### src/rtl/gpr_wb_pkg.sv
// Shared types and default sizing for the GPR writeback arbiter and its MDU result buffer.
package gpr_wb_pkg;

    localparam int XLEN_DEF  = 64;
    localparam int NREG_DEF  = 32;
    localparam int REG_IDX_W = $clog2(NREG_DEF);

    typedef struct packed {
        logic [REG_IDX_W-1:0] rd;
        logic [XLEN_DEF-1:0]  value;
    } wb_req_t;

endpackage

### src/rtl/wb_fifo.sv
// Small synchronous FIFO holding MDU writeback requests; the head entry is visible
// combinationally so the arbiter can grant it in the same cycle.
module wb_fifo
    import gpr_wb_pkg::*;
#(
    parameter type T     = wb_req_t,
    parameter int  DEPTH = 2
) (
    input  logic                       clock,
    input  logic                       reset_n,
    input  logic                       push,
    input  logic                       pop,
    input  T                           din,
    output T                           head,
    output logic [$clog2(DEPTH+1)-1:0] count,
    output logic                       empty
);

    localparam int PTR_W = $clog2(DEPTH);
    localparam int CNT_W = $clog2(DEPTH + 1);

    T                 mem [DEPTH];
    logic [PTR_W-1:0] wr_ptr_reg;
    logic [PTR_W-1:0] rd_ptr_reg;
    logic [CNT_W-1:0] count_reg;
    logic             full;
    logic             push_ok;
    logic             pop_ok;

    assign full    = (count_reg == CNT_W'(DEPTH));
    assign empty   = (count_reg == '0);
    assign push_ok = push && !full;
    assign pop_ok  = pop && !empty;
    assign head    = mem[rd_ptr_reg];
    assign count   = count_reg;

    // DEPTH is a power of two, so pointer overflow is the modulo wrap.
    always_ff @(posedge clock) begin
        if (!reset_n) begin
            wr_ptr_reg <= '0;
            rd_ptr_reg <= '0;
            count_reg  <= '0;
        end else begin
            if (push_ok) wr_ptr_reg <= wr_ptr_reg + 1'b1;
            if (pop_ok)  rd_ptr_reg <= rd_ptr_reg + 1'b1;
            case ({push_ok, pop_ok})
                2'b10:   count_reg <= count_reg + 1'b1;
                2'b01:   count_reg <= count_reg - 1'b1;
                default: count_reg <= count_reg;
            endcase
        end
    end

    always_ff @(posedge clock) begin
        if (push_ok) mem[wr_ptr_reg] <= din;
    end

endmodule

### src/rtl/gpr_wb_arbiter.sv
// Shares the GPR write port between pipeline writeback and buffered MDU results,
// and tracks MDU-pending destinations so ID can stall on hazards.
module gpr_wb_arbiter
    import gpr_wb_pkg::*;
#(
    parameter int XLEN       = XLEN_DEF,
    parameter int NREG       = NREG_DEF,
    parameter int FIFO_DEPTH = 2,
    parameter int MAX_WAIT   = 4
) (
    input  logic                    clock,
    input  logic                    reset_n,
    input  logic                    iss_valid,
    input  logic [$clog2(NREG)-1:0] iss_rd,
    output logic                    iss_ready,
    input  logic                    pipe_valid,
    input  logic [$clog2(NREG)-1:0] pipe_rd,
    input  logic [XLEN-1:0]         pipe_value,
    output logic                    pipe_ready,
    input  logic                    mdu_valid,
    input  logic [$clog2(NREG)-1:0] mdu_rd,
    input  logic [XLEN-1:0]         mdu_value,
    output logic                    mdu_ready,
    input  logic [$clog2(NREG)-1:0] id_rs1,
    input  logic [$clog2(NREG)-1:0] id_rs2,
    input  logic [$clog2(NREG)-1:0] id_rd,
    output logic                    hazard_busy,
    output logic                    wb_rd_en,
    output logic [$clog2(NREG)-1:0] wb_rd,
    output logic [XLEN-1:0]         wb_rd_value
);

    localparam int IDX_W  = $clog2(NREG);
    localparam int CNT_W  = $clog2(FIFO_DEPTH + 1);
    localparam int WAIT_W = $clog2(MAX_WAIT + 1);

    typedef struct packed {
        logic [IDX_W-1:0] rd;
        logic [XLEN-1:0]  value;
    } req_t;

    req_t              mdu_req;
    req_t              head;
    logic [CNT_W-1:0]  fifo_count;
    logic              fifo_empty;
    logic [WAIT_W-1:0] wait_cnt_reg, wait_cnt_next;
    logic [NREG-1:0]   pending_reg, pending_next;
    logic              wb_rd_en_reg;
    logic [IDX_W-1:0]  wb_rd_reg;
    logic [XLEN-1:0]   wb_rd_value_reg;
    logic              pipe_cand, force_fifo, fifo_grant, pipe_grant;
    logic              head_commit, push;

    assign mdu_req = '{rd: mdu_rd, value: mdu_value};

    wb_fifo #(.T(req_t), .DEPTH(FIFO_DEPTH)) u_fifo (
        .clock   (clock),
        .reset_n (reset_n),
        .push    (push),
        .pop     (fifo_grant),
        .din     (mdu_req),
        .head    (head),
        .count   (fifo_count),
        .empty   (fifo_empty)
    );

    // Pipeline wins by default; a FIFO head that has lost MAX_WAIT times takes the port.
    always_comb begin
        pipe_cand   = pipe_valid && (pipe_rd != '0);
        force_fifo  = !fifo_empty && (wait_cnt_reg >= WAIT_W'(MAX_WAIT));
        fifo_grant  = reset_n && !fifo_empty && (force_fifo || !pipe_cand);
        pipe_grant  = reset_n && pipe_cand && !force_fifo;
        head_commit = fifo_grant && (head.rd != '0);
        iss_ready   = reset_n && !pending_reg[iss_rd];
        pipe_ready  = reset_n && !force_fifo;
        mdu_ready   = reset_n && (fifo_count < CNT_W'(FIFO_DEPTH));
        push        = mdu_valid && mdu_ready;
        hazard_busy = ((id_rs1 != '0) && pending_reg[id_rs1]) ||
                      ((id_rs2 != '0) && pending_reg[id_rs2]) ||
                      ((id_rd  != '0) && pending_reg[id_rd]);
    end

    always_comb begin
        wait_cnt_next = wait_cnt_reg;
        if (fifo_empty || fifo_grant)
            wait_cnt_next = '0;
        else if (wait_cnt_reg < WAIT_W'(MAX_WAIT))
            wait_cnt_next = wait_cnt_reg + 1'b1;
    end

    // A new issue can only target a non-pending rd, so set taking precedence is harmless.
    for (genvar gi = 0; gi < NREG; gi++) begin : g_pending
        if (gi == 0) begin : g_zero
            assign pending_next[gi] = 1'b0;
        end else begin : g_reg
            assign pending_next[gi] =
                (iss_valid && iss_ready && (iss_rd == IDX_W'(gi))) ||
                (pending_reg[gi] && !(head_commit && (head.rd == IDX_W'(gi))));
        end
    end

    always_ff @(posedge clock) begin
        if (!reset_n) begin
            wait_cnt_reg    <= '0;
            pending_reg     <= '0;
            wb_rd_en_reg    <= 1'b0;
            wb_rd_reg       <= '0;
            wb_rd_value_reg <= '0;
        end else begin
            wait_cnt_reg <= wait_cnt_next;
            pending_reg  <= pending_next;
            wb_rd_en_reg <= pipe_grant || head_commit;
            if (pipe_grant) begin
                wb_rd_reg       <= pipe_rd;
                wb_rd_value_reg <= pipe_value;
            end else if (head_commit) begin
                wb_rd_reg       <= head.rd;
                wb_rd_value_reg <= head.value;
            end
        end
    end

    assign wb_rd_en    = wb_rd_en_reg;
    assign wb_rd       = wb_rd_reg;
    assign wb_rd_value = wb_rd_value_reg;

endmodule

### config.mk
export PLATFORM = ihp-sg13g2
export DESIGN_NAME = gpr_wb_arbiter
export DESIGN_NICKNAME = d
export VERILOG_FILES = /design/src/rtl/gpr_wb_pkg.sv /design/src/rtl/wb_fifo.sv /design/src/rtl/gpr_wb_arbiter.sv
export SDC_FILE = /design/constraint.sdc
export NUM_CORES = 1
export LEC_CHECK = 0
export ABC_CLOCK_PERIOD_IN_PS = 1400
export BUFFER_PORTS_ARGS = -buffer_cell sg13g2_buf_1
export CAP_MARGIN = 10
export CORE_AREA = 24 24 332 335
export CTS_CLUSTER_SIZE = 8
export DETAILED_ROUTE_END_ITERATION = 8
export DIE_AREA = 0 0 356 359
export SLEW_MARGIN = 20
export SYNTH_ARGS = -nofsm -noshare
export SYNTH_HDL_FRONTEND = slang
export SYNTH_SLANG_ARGS = --single-unit
### constraint.sdc
create_clock -name clock -period 1.4 [get_ports clock]
set_clock_uncertainty 0.05 [all_clocks]
set_input_delay 0.14 -clock clock [delete_from_list [all_inputs] [get_ports clock]]
set_output_delay 0.14 -clock clock [all_outputs]
set_load 0.02 [all_outputs]
==> impl_results.md <==
* Outcome: finished with violations
* Failing checks: negative setup slack
* Xor and xnor area share after synthesis at 0.00248
* Initial antenna violation count at 0
* Max incr delay on CP at 170 ps
* Starting density of the core at 0.249
* Gr ovfl total at 0
* Final Hold Vio Count at 0
* Top cell type's share of synthesized area at 0.517
* Die footprint at 128000 µm²
* Ant diodes at 0
* Root Buffer: buf_16
* Post-DP HPWL at 45700 µm
* Final #Nets at 2001
* Vias in the first global route at around 11000
* Setup crit end kind: flip-flop
* Share of cells above drive strength 1 at 0.167
* Mux cell area share after synthesis at 0.261
* Worst Setup SP: u_fifo.count[1]
* Compound-cell area share of the yosys netlist at 0.0641
* Synth-to-Final Area Change at 41.5%
* CP required at 1490 ps
* GRT Overall Usage at 0.0597
* Post-route setup slack at -241 ps
* Crit path DAT at ~1700 ps
* R2R Path Start: u_fifo.count[1]
* Antenna viol nets, final at 0
* Fin Setup TNS at -15030 ps
* Synthesis warning total at 1
* Simple-gate share of the synthesized area at 0.108
* Max-fanout violation count at 0
* Worst reg2reg setup slack at -240 ps
* DR pass1 iterations at 4
* Largest register FFs at 138
* Top cells by area, synth: dfrbpq_1 (52%), mux2_1 (22%), mux4_1 (4.1%)
* Longest Clk Path Bufs at 3
* Via/cell ratio at 5.43
* Worst Setup Slack post-DPL at -673 ps
* Slew Limit Fails at 0
* I/O pin total at 237
* Worst-Skew Late Latency at about 270 ps
* Cells after synthesis at 1115
* CP Cell Sequence: or2_2 -> a221oi_1 -> buf_2 -> buf_8 -> nor2_2 -> a22oi_1 -> buf_2 -> buf_8 -> buf_16 -> buf_16 -> nand2b_2 -> a21oi_2
* Clk sinks at 247
* Mapped Area at 23400 µm²
* Largest family of logic cells by synthesized area: multiplexers
* FMAX at 0.609 GHz
* Core Region at about 94000 µm²
* Final non-filler cell area at roughly 33000 µm²
* CP bufs+invs at 6
* Routed WL per cell at approximately 32 µm
* RSZ-0062 raised after global routing: true
* Peak supply drop at 20.1 mV
* R2R depth at 12
* Final setup violation count at 94
* Syn Area/Cell at 21.0 µm²
* Crit path max fanout at 7
* Fin crit period at 1640 ps
* Die width at 356 µm
* WS Path Type: flip-flop to flip-flop
* Total of max-cap violations at 0
* Worst min-delay path class: input port to flip-flop
* Lkg Pwr at 4090 nW
* Largest net degree at the start of global routing at 9
* Total wire length at 58700 µm
* Stages on worst setup path at 12
* Synth area leader: dfrbpq_1
* Global-route wire length before repair at 86200 µm
* Prevailing post-synth register cell: dfrbpq_1
* Synth unique cells at 32
* Post-DP Area at 28100 µm²
* DRC at 0
* Drt first-iter violations at 395
* Vias at 9976
* Crit share post-route at 1.17
* Clock transition at path regs at ~30 ps
* H-tree depth at 3
* # Taps at 0
* Final GP Congestion at between 0.5 and 0.6
* RR Endpoint: wb_rd_value[4]
* CTS tree: done
* Std cell rows at a little over 80
* Cell Pwr Density at 671 nW/µm²
* Worst rel slew slack at 0.894
* Measured slew at the worst slew-check pin at approximately 270 ps
* Die H at 359 µm
* Layout Utilization at 0.352
* Crit-path leading delay family: buffers and inverters
* WHS at 49.6 ps
* Worst Setup EP: wb_rd_value[4]
* Slowest cell on the critical path: dfrbpq_1
* Type of origin of the critical path: flip-flop
* Yosys reg bits at 247
* TritonCTS Buffers at 40
* Sequential element share of the synthesized area at 0.517
* Buffers on Ports at between 200 and 250
[routing by layer]
metal,track usage,wire (µm),vias to the layer above
Metal1,-,-,5364
Metal2,0.123,26900,4477
Metal3,0.116,31000,133
Metal4,0.000366,758,2
Metal5,0,25,-
[cells by family after synthesis]
group / count (synthesis)
XOR/XNOR: 4
AND/OR/NAND/NOR: 291
other: 1
buffers and inverters: 106
multiplexers: 309
AO/OA/AOI/OAI: 157
flip-flops: 247
[worst register-to-register path, stage by stage (launching register included)]
cell and delay, ps:
dfrbpq_1 170, or2_2 170, a221oi_1 160, buf_2 160, buf_8 100, nor2_2 30, a22oi_1 130, buf_2 120
buf_8 90, buf_16 90, buf_16 80, nand2b_2 90, a21oi_2 60
[worst min-delay path by stage]
stage               startpoint  cells after the start                end
5_1_grt          mdu_value[48]                      2  u_fifo.mem[1][48]
3_5_place_dp   wb_rd_value[21]                      2    wb_rd_value[21]
6_report             mdu_valid                      3    u_fifo.count[1]
4_1_cts          mdu_value[35]                      2  u_fifo.mem[1][35]
2_1_floorplan        mdu_rd[2]                      2  u_fifo.mem[0][66]
3_3_place_gp   wb_rd_value[32]                      2    wb_rd_value[32]
[timing repair]
item,4_1_cts,5_1_grt
resized for setup,171,82
endpoints found under the hold margin,102,0
cloned,0,0
hold buffers,57,0
pin swaps,67,50
setup buffers,31,10
setup endpoints to repair,124,153
[cells in the final DEF (no fill, tap or decap), types with 5 or more instances in the layout]
cell           count
buf_1            342
mux2_1           280
tiehi            247
dfrbpq_1         238
buf_16            77
nand2b_1          71
nand2_2           62
dlygate4sd3_1     57
o21ai_1           49
a21oi_2           45
a21oi_1           40
nand2_1           40
buf_2             39
buf_8             39
mux4_1            25
nand3_1           21
and2_1            17
nor2b_1           16
inv_1             15
nor2_1            15
nand3b_1          13
buf_4             13
a21o_1            10
dfrbpq_2           9
a22oi_1            8
nand4_1            6
nor4_2             6
a221oi_1           5
[Yosys cell counts, types with 10 or more instances]
master,n
buf_1,53
a21oi_1,85
nand3b_1,13
nor2b_1,19
inv_1,15
mux4_1,25
buf_4,12
nor2_1,16
a21o_1,10
o21ai_1,49
dfrbpq_1,247
nand2_1,101
nand3_1,21
and2_1,17
nand2b_1,73
buf_8,15
mux2_1,284
buf_2,10
[stage by stage]
stage | cells | power, mW
after floorplan | 1361 | 14.1
after global placement | 1707 | 15.1
after detailed placement | 1708 | 15.2
after CTS | 1834 | 22.3
after global routing | 1838 | 23.1
final | 1838 | 22.2
[layout make-up]
cell class | instances | area [µm²]
Fill cell | 5793 | 61100
Sequential cell | 247 | 12100
Multi-Input combinational cell | 761 | 10800
Timing Repair Buffer | 526 | 6510
Clock buffer | 41 | 1860
Tie cell | 247 | 1790
Inverter | 15 | 83.5
Clock inverter | 1 | 5.44
[report_power, final]
part	switching (mW)	internal (mW)
Combinational	1.55	2.24
Sequential	0.501	11.4
Clock	2.23	4.26
Total	4.29	17.9
Power figures use the tool's default switching activity.
